### config.mk
export PLATFORM = asap7
export DESIGN_NAME = mem_port_arbiter
export DESIGN_NICKNAME = d
export VERILOG_FILES = /design/src/rtl/mem_arb_pkg.sv /design/src/rtl/arb_pick2.sv /design/src/rtl/mem_port_arbiter.sv
export SDC_FILE = /design/constraint.sdc
export NUM_CORES = 1
export LEC_CHECK = 0
export ABC_AREA = 1
export BUFFER_PORTS_ARGS = -buffer_cell BUFx4_ASAP7_75t_R
export CORE_UTILIZATION = 50
export CORNER = WC
export CTS_CLUSTER_SIZE = 14
export DETAILED_ROUTE_END_ITERATION = 16
export PLACE_DENSITY = 0.83
export SYNTH_ARGS = -nofsm -noshare
export SYNTH_HDL_FRONTEND = slang
export SYNTH_SLANG_ARGS = --single-unit
### constraint.sdc
# times in ps, capacitances in fF
create_clock -name clk -period 800 [get_ports clk]
set_input_delay 160 -clock clk [delete_from_list [all_inputs] [get_ports clk]]
set_output_delay 160 -clock clk [all_outputs]
set_load 5 [all_outputs]
### src/rtl/mem_arb_pkg.sv
// Shared constants for the memory port arbiter: FSM state codes, grant
// codes and the latency counter width.
package mem_arb_pkg;

  localparam logic [1:0] ST_IDLE   = 2'd0;
  localparam logic [1:0] ST_ACCESS = 2'd1;
  localparam logic [1:0] ST_WAIT   = 2'd2;
  localparam logic [1:0] ST_RESP   = 2'd3;

  localparam logic [1:0] GNT_NONE = 2'b00;
  localparam logic [1:0] GNT_CPU  = 2'b01;
  localparam logic [1:0] GNT_LDR  = 2'b10;

  localparam int CNT_W = 4;

endpackage

### src/rtl/arb_pick2.sv
// Two-requester picker for the memory port arbiter.
// Build option ARB_FIXED_PRIO_EN: when defined the loader wins every tie
// (used to starve the CPU during boot load); otherwise ties alternate
// away from the previous winner.
module arb_pick2
  import mem_arb_pkg::*;
(
  input  logic       i_cpu_req,
  input  logic       i_ldr_req,
  input  logic [1:0] i_last_grant,
  output logic [1:0] o_grant
);

`ifdef ARB_FIXED_PRIO_EN
  // Previous winner is irrelevant with fixed priority.
  logic w_unused_last;
  assign w_unused_last = ^i_last_grant;
`endif

  // Choose the winner among the active requests.
  always_comb begin
    o_grant = GNT_NONE;
    if (i_cpu_req && i_ldr_req) begin
`ifdef ARB_FIXED_PRIO_EN
      o_grant = GNT_LDR;
`else
      o_grant = (i_last_grant == GNT_CPU) ? GNT_LDR : GNT_CPU;
`endif
    end else if (i_cpu_req) begin
      o_grant = GNT_CPU;
    end else if (i_ldr_req) begin
      o_grant = GNT_LDR;
    end
  end

endmodule

### src/rtl/mem_port_arbiter.sv
// Shares one single-port synchronous memory between the CPU core and the
// program loader. Each access runs IDLE -> ACCESS -> WAIT (MEM_LAT cycles)
// -> RESP, so one access completes every MEM_LAT+3 cycles.
// Build option ARB_FIXED_PRIO_EN (see arb_pick2) selects loader-wins ties.
//
// state  | meaning
// IDLE   | no owner; pick a winner and capture its command
// ACCESS | mem_en strobe with captured command; load latency counter
// WAIT   | count down memory latency; latch read data on terminal count
// RESP   | one-cycle ack to the winner; remember it for round-robin
module mem_port_arbiter
  import mem_arb_pkg::*;
#(
  parameter int AW      = 32,
  parameter int DW      = 32,
  parameter int MEM_LAT = 1
) (
  input  logic          clk,
  input  logic          reset,
  input  logic          cpu_req,
  input  logic          cpu_we,
  input  logic [AW-1:0] cpu_addr,
  input  logic [DW-1:0] cpu_wdata,
  output logic [DW-1:0] cpu_rdata,
  output logic          cpu_ack,
  input  logic          ldr_req,
  input  logic          ldr_we,
  input  logic [AW-1:0] ldr_addr,
  input  logic [DW-1:0] ldr_wdata,
  output logic [DW-1:0] ldr_rdata,
  output logic          ldr_ack,
  output logic          mem_en,
  output logic          mem_we,
  output logic [AW-1:0] mem_addr,
  output logic [DW-1:0] mem_wdata,
  input  logic [DW-1:0] mem_rdata,
  output logic [1:0]    grant_o,
  output logic          busy_o
);

  logic [1:0]       r_state;
  logic [1:0]       r_grant;
  logic [1:0]       r_last_grant;
  logic [CNT_W-1:0] r_cnt;
  logic             r_we;
  logic [AW-1:0]    r_addr;
  logic [DW-1:0]    r_wdata;
  logic [DW-1:0]    r_cpu_rdata;
  logic [DW-1:0]    r_ldr_rdata;
  logic [1:0]       w_pick;
  logic             w_rd_done;

  arb_pick2 u_pick (
    .i_cpu_req    (cpu_req),
    .i_ldr_req    (ldr_req),
    .i_last_grant (r_last_grant),
    .o_grant      (w_pick)
  );

  // Read completes on the last WAIT cycle of a read access.
  assign w_rd_done = (r_state == ST_WAIT) && (r_cnt == '0) && !r_we;

  // Sequencing FSM, command capture at grant and latency down-counter.
  always_ff @(posedge clk or negedge reset) begin
    if (!reset) begin
      r_state      <= ST_IDLE;
      r_grant      <= GNT_NONE;
      r_last_grant <= GNT_LDR;
      r_cnt        <= '0;
      r_we         <= 1'b0;
      r_addr       <= '0;
      r_wdata      <= '0;
    end else begin
      case (r_state)
        ST_IDLE: begin
          if (w_pick != GNT_NONE) begin
            r_grant <= w_pick;
            r_we    <= (w_pick == GNT_CPU) ? cpu_we    : ldr_we;
            r_addr  <= (w_pick == GNT_CPU) ? cpu_addr  : ldr_addr;
            r_wdata <= (w_pick == GNT_CPU) ? cpu_wdata : ldr_wdata;
            r_state <= ST_ACCESS;
          end
        end
        ST_ACCESS: begin
          r_cnt   <= CNT_W'(MEM_LAT - 1);
          r_state <= ST_WAIT;
        end
        ST_WAIT: begin
          if (r_cnt == '0) begin
            r_state <= ST_RESP;
          end else begin
            r_cnt <= r_cnt - 1'b1;
          end
        end
        ST_RESP: begin
          r_last_grant <= r_grant;
          r_grant      <= GNT_NONE;
          r_state      <= ST_IDLE;
        end
        default: r_state <= ST_IDLE;
      endcase
    end
  end

  // Read data lands only in the winner's register; writes leave both alone.
  always_ff @(posedge clk or negedge reset) begin
    if (!reset) begin
      r_cpu_rdata <= '0;
      r_ldr_rdata <= '0;
    end else if (w_rd_done) begin
      if (r_grant == GNT_CPU) begin
        r_cpu_rdata <= mem_rdata;
      end else begin
        r_ldr_rdata <= mem_rdata;
      end
    end
  end

  assign mem_en    = (r_state == ST_ACCESS);
  assign mem_we    = mem_en && r_we;
  assign mem_addr  = r_addr;
  assign mem_wdata = r_wdata;
  assign cpu_ack   = (r_state == ST_RESP) && (r_grant == GNT_CPU);
  assign ldr_ack   = (r_state == ST_RESP) && (r_grant == GNT_LDR);
  assign cpu_rdata = r_cpu_rdata;
  assign ldr_rdata = r_ldr_rdata;
  assign grant_o   = r_grant;
  assign busy_o    = (r_state != ST_IDLE);

endmodule

==> results.toml, run 1 <==
[route]
num_vias = 8256
drc = 0
routed_wl_um = 2540
route.antenna.remaining_nets = 0
vias_per_cell = 6.18
drt-wirelength-per-cell_um = 1.90
first_pass_iters = 3
drtIter0Drc = 172

[logic_synthesis]
yosysWarnings = 1
synth_flop_cell = "DFFASRHQNx1"
avgSynthCellArea_um2 = 0.140
ys_ff_latch = 139
synth_cell_types = 24
yosys.area.top_type = "DFFASRHQNx1"
synth_top_area_share_pct = 47.3
syn-cell-area_um2 = 111
ys_async_sr_fraction_pct = 100
synth_common_cells = "INVx1 (175), DFFASRHQNx1 (139), OAI21x1 (133)"
yosys-top-cells-area = "DFFASRHQNx1 (47%), OAI21x1 (14%), AOI21x1 (14%), INVx1 (6.9%), NAND2x1 (5.7%)"
yosysSeqAreaShare_pct = 47.3
synth.most_common_cell = "INVx1"
synthCells = 793

[placement]
routabilityCongestion = 0.564
dpl.hpwl_um = 1970
port_buffers = 300

[sta]
rsz0062_at_grt = "false"
post-route-period-util_pct = 72.5
drv_slew = 0
tightest_slew_ps = 257
min_period_ps = 580
slew_headroom_pct = 19.8
setup_tns_ps = 0
max_freq_ghz = 1.72
hold_ws_ps = 59.0
clock_skew_ps = 10.8
finalSetupViolations = 0
finalHoldViolCount = 0

[worst_setup_path]
slowest_delay_ps = 120
cpMaxStageDelayCell = "DFFASRHQNx1"
worstSetupPathType = "flop to output port"
crit_start = "grant_o[0]"
critical_path.max_fanout = 13
crit_chain = "NOR2x2 -> AND2x2 -> BUFx4"
critPathLaunchType = "flop"
critical_path_required_ps = 640
cp_top_family = "simple AND/OR/NAND/NOR gates"
end_kind = "output port"
arrival_ps = 420
reg2reg_from = "grant_o[0]"
crit_buf_inv = 1

[clock_tree]
cts_tree = "done"
clock_latency_ps = 125
cts_hold_buf = 0
cts_max_path_buffers = 2
ctsResizeCount = 0
htree_levels = 4
root_buffer = "BUFx4"
cts_num_sinks = 139
clkTransAtPathRegs_ps = 22
numCtsBuffers = 17
cts_setup_buffers = 0

[worst_hold_path]
hold_class = "input pin to asynchronous set/reset pin"

[power_and_ir_drop]
power_w = 0.00112
cellPowerDensity_mw_per_mm2 = 7380
p_leak_nw = 1500
ir_drop_mv = 2.61

[grt]
grt_max_degree = 86
grt_pass1_wl_um = 4030
grt_usage_pct = 11.1
overflow = 0
first_global_vias = 8076

[die]
dieHeight_um = 16.9
die_w_um = 16.9
initial_core_util_pct = 51.4
io_pins = 301
core_area_um2 = 217
fp-row-count = 54
die_area_um2 = 286

[outcome]
status = "complete, no violations"

[final_layout]
drive_above_1_share_pct = 34.2
diodes = 0
synthToLayoutAreaGrowth_pct = 36.8
fillCellCount = 1147
fin_nets = 1383

[run]
cap_violations = 0
==> final timing paths <==
check	end	slack, ps	cells after the start
hold / removal	ldr_rdata[19]	59	1
min in group clk	mem_wdata[3]	75	3
setup / recovery	cpu_ack	220	3
setup reg to reg	cpu_rdata[24]	244	5
max in group asynchronous	mem_wdata[30]	523	2
hold reg to reg	cpu_rdata[12]	94	3
==> per-layer routing <==
| layer | wire (µm) | part of all wire [%] | vias up | track usage [%] |
|---|---|---|---|---|
| M1 | - | - | 3149 | - |
| M2 | 817 | 32 | 4346 | 24.2 |
| M3 | 1080 | 43 | 621 | 18.7 |
| M4 | 509 | 20 | 140 | 8.71 |
| M5 | 129 | 5.1 | 0 | 3.90 |
| M6 | 0 | 0 | 0 | 0 |
| M7 | 0 | 0 | - | 0 |
==> sequential cells by signal (all words and copies together), names as in the netlist, 2 cells and up <==
register,count
r_state,2
mem_addr,32
r_cnt,4
grant_o,2
cpu_rdata,32
ldr_rdata,32
mem_wdata,32
r_last_grant,2
==> metrics by stage <==
stage	cells	util, %	setup slack, ps	instance area [µm²]
after floorplan	931	-	348	117
after global placement	1306	68.2	249	148
after detailed placement	1306	68.2	243	148
after CTS	1335	70.3	216	152
after global routing	1335	70.3	197	152
final	1335	70.3	220	152
==> layout make-up <==
type	instances	area [µm²]	share of cell area (%)
clock buffers	19	3.78	2.48
clock inverters	10	0.831	0.546
inverters	177	7.84	5.15
multi-input cells	430	46.0	30.2
flip-flops and latches	139	52.7	34.6
well taps	108	3.15	2.07
tie cells	139	6.08	3.99
repair buffers	313	31.9	21.0
==> placed cells by master (no fill, tap or decap) <==
| cell | instances |
|---|---|
| AND2x2 | 67 |
| AND3x1 | 4 |
| AO21x1 | 4 |
| AOI21x1 | 130 |
| BUFx10 | 18 |
| BUFx2 | 5 |
| BUFx3 | 3 |
| BUFx4 | 300 |
| BUFx5 | 3 |
| BUFx6f | 3 |
| DFFASRHQNx1 | 139 |
| INVx1 | 174 |
| INVx3 | 7 |
| INVx4 | 5 |
| INVx6 | 1 |
| NAND2x1 | 73 |
| NAND2x2 | 3 |
| NAND3x1 | 2 |
| NOR2x1 | 6 |
| NOR2x2 | 2 |
| NOR3x1 | 1 |
| OAI21x1 | 133 |
| OAI22x1 | 1 |
| OR2x2 | 1 |
| OR3x1 | 1 |
| TIEHIx1 | 139 |
| XNOR2x2 | 1 |
| XOR2x2 | 1 |
==> cells by family after synthesis <==
| logic type | share of synthesized area, % |
|---|---|
| buf+inv | 11.3 |
| xor+xnor | 0.288 |
| compound gates | 28.0 |
| simple gates | 13.0 |
| flops | 47.3 |
| other cells | 0.0393 |
==> report_power, final <==
| group | internal, W | total, W | switching, W |
|---|---|---|---|
| sequential | 0.000284 | 0.000320 | 0.0000350 |
| combinational | 0.000260 | 0.000658 | 0.000397 |
| clock | 0.0000817 | 0.000146 | 0.0000643 |
Note: power is estimated with default switching activity, not from simulation.
==> run 2: changes to the inputs <==
CORE_UTILIZATION = 47   (was 50)
PLACE_DENSITY = 0.82   (was 0.83)
clock period = 490 ps   (was 800 ps; I/O delays follow)
==> results.toml, run 2 (same netlist as run 1, synthesis figures left out) <==
[sta]
post-route-period-util_pct = 95.9
rsz0062_at_grt = "false"
drv_slew = 0
slew_headroom_pct = 25.3
clock_skew_ps = 7.84
hold_ws_ps = 1.66
finalHoldViolCount = 0
min_period_ps = 470
tightest_slew_ps = 239
finalSetupViolations = 0
max_freq_ghz = 2.13
setup_tns_ps = 0

[power_and_ir_drop]
seq_power_share_pct = 28.0
switching_share_pct = 44.4
ir_drop_mv = 5.03
switchingPower_w = 0.000821
cellPowerDensity_mw_per_mm2 = 12000
clockPowerShare_pct = 13.0
pwr-share-comb_pct = 59.0
internal_power_w = 0.00103
p_leak_nw = 1540

[run]
cap_violations = 0

[worst_setup_path]
critPathLaunchType = "flop"
critical_path.max_fanout = 5
end_kind = "output port"
worstSetupPathType = "flop to output port"
critical_path_required_ps = 392
arrival_ps = 372

[clock_tree]
cts_tree = "done"
clkTransAtPathRegs_ps = 24
cts_max_path_buffers = 2
numCtsBuffers = 17
root_buffer = "BUFx4"
clock_latency_ps = 122
cts_num_sinks = 139
htree_levels = 4

[final_layout]
final_cell_mix = "BUFx4 (300), INVx1 (174), DFFASRHQNx1 (139), TIEHIx1 (139), OAI21x1 (133)"
regArea_um2 = 52.7
multi_input_area_um2 = 46.1
fin_nets = 1398
diodes = 0
fillCellCount = 1261
drive_above_1_share_pct = 35.3
synthToLayoutAreaGrowth_pct = 38.6
final_common_cell = "BUFx4"

[die]
initial_core_util_pct = 48.0
dieHeight_um = 17.4
fp-row-count = 56
die_area_um2 = 302
core_area_um2 = 232
die_w_um = 17.4
io_pins = 301

[placement]
routabilityCongestion = 0.548
port_buffers = 300
dpl.hpwl_um = 2020

[grt]
grt_pass1_wl_um = 4110
first_global_vias = 8250
overflow = 0
grt_max_degree = 72
grt_usage_pct = 10.6

[outcome]
status = "complete, no violations"

[route]
num_vias = 8290
drt-wirelength-per-cell_um = 1.90
vias_per_cell = 6.11
route.antenna.remaining_nets = 0
first_pass_iters = 4
routed_wl_um = 2570
drtIter0Drc = 119
drc = 0

[worst_hold_path]
hold_class = "input pin to asynchronous set/reset pin"
==> run 2: metrics by stage <==
stage / setup slack (ps) / power (W) / area [µm²] / cells / util, %
6_report: 20.1 / 0.00185 / 154 / 1357 / 66.5
5_1_grt: 5.98 / 0.00192 / 154 / 1357 / 66.5
4_1_cts: 10.3 / 0.00186 / 154 / 1356 / 66.5
3_5_place_dp: 62.7 / 0.00162 / 149 / 1321 / 64.4
3_3_place_gp: 64.8 / 0.00161 / 149 / 1321 / 64.4
2_1_floorplan: 91.4 / 0.00131 / 117 / 931 / -
==> run 2: layer usage <==
| layer | track usage, % | vias up | wire length, µm |
|---|---|---|---|
| M7 | 0 | - | 0 |
| M6 | 0 | 0 | 0 |
| M5 | 3.92 | 2 | 147 |
| M4 | 7.65 | 165 | 426 |
| M3 | 19.7 | 566 | 1180 |
| M2 | 21.2 | 4375 | 821 |
| M1 | - | 3182 | - |
==> run 2: worst paths after layout <==
path | start | endpoint | slack, ps | depth (start not counted)
worst max register to register | r_state[0] | mem_wdata[22] | 54 | 5
worst max-delay path | r_state[0] | mem_we | 20 | 3
max in group asynchronous | reset | mem_addr[23] | 295 | 3
min in group clk | cpu_addr[7] | mem_addr[7] | 16 | 3
worst min register to register | cpu_rdata[16] | cpu_rdata[16] | 95 | 3
worst min-delay path | reset | ldr_rdata[28] | 2 | 2
==> run 2: worst max-delay path, cell delays in order (launching register included) <==
cell and delay (ps):
DFFASRHQNx1 123, INVx1 39, AND3x1 43, BUFx4 44
==> run 2: repair_timing <==
| action | CTS | global route |
|---|---|---|
| setup buffers | 2 | 1 |
| endpoints found under the setup margin | 2 | 1 |
| resized for setup | 1 | 0 |
| endpoints found under the hold margin | 8 | 0 |
| hold buffers | 1 | 0 |
==> run 2: area by class of cell <==
| type | instances | area share, % |
|---|---|---|
| Tap cell | 112 | 2.12 |
| Timing Repair Buffer | 328 | 21.8 |
| Inverter | 177 | 5.08 |
| Clock inverter | 12 | 0.737 |
| Sequential cell | 139 | 34.1 |
| Multi-Input combinational cell | 430 | 29.8 |
| Clock buffer | 20 | 2.32 |
| Tie cell | 139 | 3.94 |
==> run 2: power by group through the flow <==
| stage | Combinational, W | Clock, W | Sequential (W) |
|---|---|---|---|
| floorplan | 0.000795 | 0 | 0.000518 |
| global placement | 0.00108 | 0 | 0.000523 |
| detailed placement | 0.00110 | 0 | 0.000525 |
| CTS | 0.00110 | 0.000244 | 0.000520 |
| global route | 0.00114 | 0.000252 | 0.000526 |
| finish | 0.00109 | 0.000241 | 0.000519 |
==> run 3: changes to the inputs <==
ABC_AREA = unset   (was 1)
CELL_PAD_IN_SITES_DETAIL_PLACEMENT = 1   (was unset)
CELL_PAD_IN_SITES_GLOBAL_PLACEMENT = 2   (was unset)
CORE_UTILIZATION = 29   (was 47)
PLACE_DENSITY = 0.81   (was 0.82)
==> results.toml, run 3 <==
[route]
drt-wirelength-per-cell_um = 2.29
first_pass_iters = 4
num_vias = 8284
drtIter0Drc = 146
routed_wl_um = 2960
route.antenna.remaining_nets = 0
drc = 0
vias_per_cell = 6.40

[final_layout]
design_area_um2 = 145
fin_util_pct = 39.2
diodes = 0
final_cell_mix = "BUFx4 (299), INVx1 (141), DFFASRHQNx1 (139), TIEHIx1 (139), OR3x1 (132)"
drive_above_1_share_pct = 38.8
synthToLayoutAreaGrowth_pct = 33.2
final_common_cell = "BUFx4"
fin_nets = 1305

[logic_synthesis]
yosys.area.top_type = "DFFASRHQNx1"
yosys-top-cells-area = "DFFASRHQNx1 (48%), OR3x1 (11%), OA211x2 (7.1%), AOI21x1 (6.8%), AO21x1 (5.7%)"
yosysSeqAreaShare_pct = 48.3
ys_async_sr_fraction_pct = 100
ys_ff_latch = 139
synth_common_cells = "INVx1 (142), DFFASRHQNx1 (139), OR3x1 (132)"
synthCells = 774
synth_flop_cell = "DFFASRHQNx1"
synth.most_common_cell = "INVx1"
avgSynthCellArea_um2 = 0.141
yosysWarnings = 1
syn-cell-area_um2 = 109
synth_top_area_share_pct = 48.3
synth_cell_types = 28

[power_and_ir_drop]
cellPowerDensity_mw_per_mm2 = 12000
ir_drop_mv = 2.68
p_leak_nw = 1510

[sta]
post-route-period-util_pct = 95.6
setup_ws_ps = 21.4
rsz0062_at_grt = "false"
slew_headroom_pct = 40.0
finalSetupViolations = 0
hold_ws_ps = 9.26
clock_skew_ps = 8.39
tightest_slew_ps = 192
drv_slew = 0
min_period_ps = 469
setup_tns_ps = 0
max_freq_ghz = 2.13
finalHoldViolCount = 0

[clock_tree]
clkTransAtPathRegs_ps = 23
cts_tree = "done"
htree_levels = 4
clock_latency_ps = 126
cts_num_sinks = 139
cts_max_path_buffers = 2
root_buffer = "BUFx4"
numCtsBuffers = 17

[worst_setup_path]
critPathLaunchType = "flop"
crit_chain = "BUFx2 -> AND2x4 -> INVx3 -> BUFx4"
worstSetupPathType = "flop to output port"
crit_buf_inv = 3
cp_top_family = "buffers and inverters"
critical_path_required_ps = 392
end_kind = "output port"
crit_start = "r_state[1]"
arrival_ps = 371
cpMaxStageDelayCell = "DFFASRHQNx1"
slowest_delay_ps = 101
reg2reg_from = "r_state[1]"
r2r_slack_ps = 24
critical_path.max_fanout = 4

[placement]
pre_cts_ws_ps = 49.7
dpl_cell_area_um2 = 139
routabilityCongestion = 0.547
dpl.hpwl_um = 2150
port_buffers = 300

[outcome]
status = "complete, no violations"

[die]
initial_core_util_pct = 29.4
io_pins = 301
die_w_um = 21.4
die_area_um2 = 457
core_area_um2 = 371
fp-row-count = 71
dieHeight_um = 21.4

[grt]
grt_max_degree = 65
overflow = 0
first_global_vias = 8264
grt_usage_pct = 7.83
grt_pass1_wl_um = 4500

[worst_hold_path]
hold_class = "input pin to asynchronous set/reset pin"

[run]
cap_violations = 0
## run 3: cell types whose count changed after synthesis, moves of 4 or more
| cell | before | now |
|---|---|---|
| OAI21x1 | 133 | 0 |
| OR3x1 | 1 | 132 |
| AO21x1 | 4 | 71 |
| NAND2x1 | 73 | 6 |
| AOI21x1 | 130 | 64 |
| OA211x2 | 0 | 66 |
| AND2x2 | 67 | 4 |
| INVx1 | 175 | 142 |
| BUFx6f | 0 | 32 |
| BUFx3 | 17 | 47 |
| BUFx2 | 22 | 36 |
| NOR2x1 | 6 | 1 |
| OA21x2 | 0 | 4 |
## run 3: through the flow
stage,cells,total power (W)
after floorplan,912,0.00135
after global placement,1252,0.00147
after detailed placement,1252,0.00148
after CTS,1288,0.00175
after global routing,1294,0.00181
final,1294,0.00174
## run 3: final timing paths
kind | cells after the start | endpoint
max in group asynchronous | 3 | mem_wdata[19]
worst max-delay path | 4 | busy_o
worst min-delay path | 2 | mem_addr[24]
worst min register to register | 2 | cpu_rdata[12]
worst max register to register | 6 | ldr_rdata[24]
min in group clk | 2 | ldr_rdata[30]
## run 3: power by group
group / switching (W) / leakage [nW] / total [W] / internal [W]
Clock: 0.000107 / 105 / 0.000265 / 0.000158
Combinational: 0.000530 / 1070 / 0.000964 / 0.000433
Sequential: 0.0000667 / 337 / 0.000513 / 0.000446
## run 3: cells by family (layout without fill, tap and decap cells)
logic type	Yosys count	count (layout)	share of synthesized area, %
other	1	139	0.0401
AOI/OAI and AO/OA	211	211	20.8
and+or+nand+nor	155	155	12.6
DFF	139	139	48.3
buffers and inverters	267	507	18.1
xor gates and xnor gates	1	1	0.147
## run 3: worst reg2reg max path: cells and delay by family (launching register included)
kind	cells	stage delay (ps)
AOI/OAI and AO/OA	2	115
buffers and inverters	3	162
and+or+nand+nor	1	76
DFF	1	101
## run 3: layer usage
layer / vias up / wire [µm] / track usage (%)
M4: 158 / 426 / 5.51
M3: 519 / 1280 / 13.8
M5: 4 / 147 / 2.94
M6: 0 / 0 / 0
M7: - / 0 / 0
M2: 4516 / 1110 / 16.7
M1: 3087 / - / -
## run 3: cell type report
cell class	instances	area (µm²)
Timing Repair Buffer	332	34.1
Tap cell	142	4.14
Clock inverter	8	0.656
Fill cell	2331	225
Multi-Input combinational cell	367	36.6
Clock buffer	24	4.65
Inverter	143	6.30
Tie cell	139	6.08
Sequential cell	139	52.7
## run 3: what timing repair did
item                                    CTS  global route
gates resized for setup                   6             3
hold buffers                              1             0
gates cloned                              0             0
setup buffers                             3             6
hold endpoints to repair                 48             0
endpoints found under the setup margin    4             8
pin swaps                                 0             1
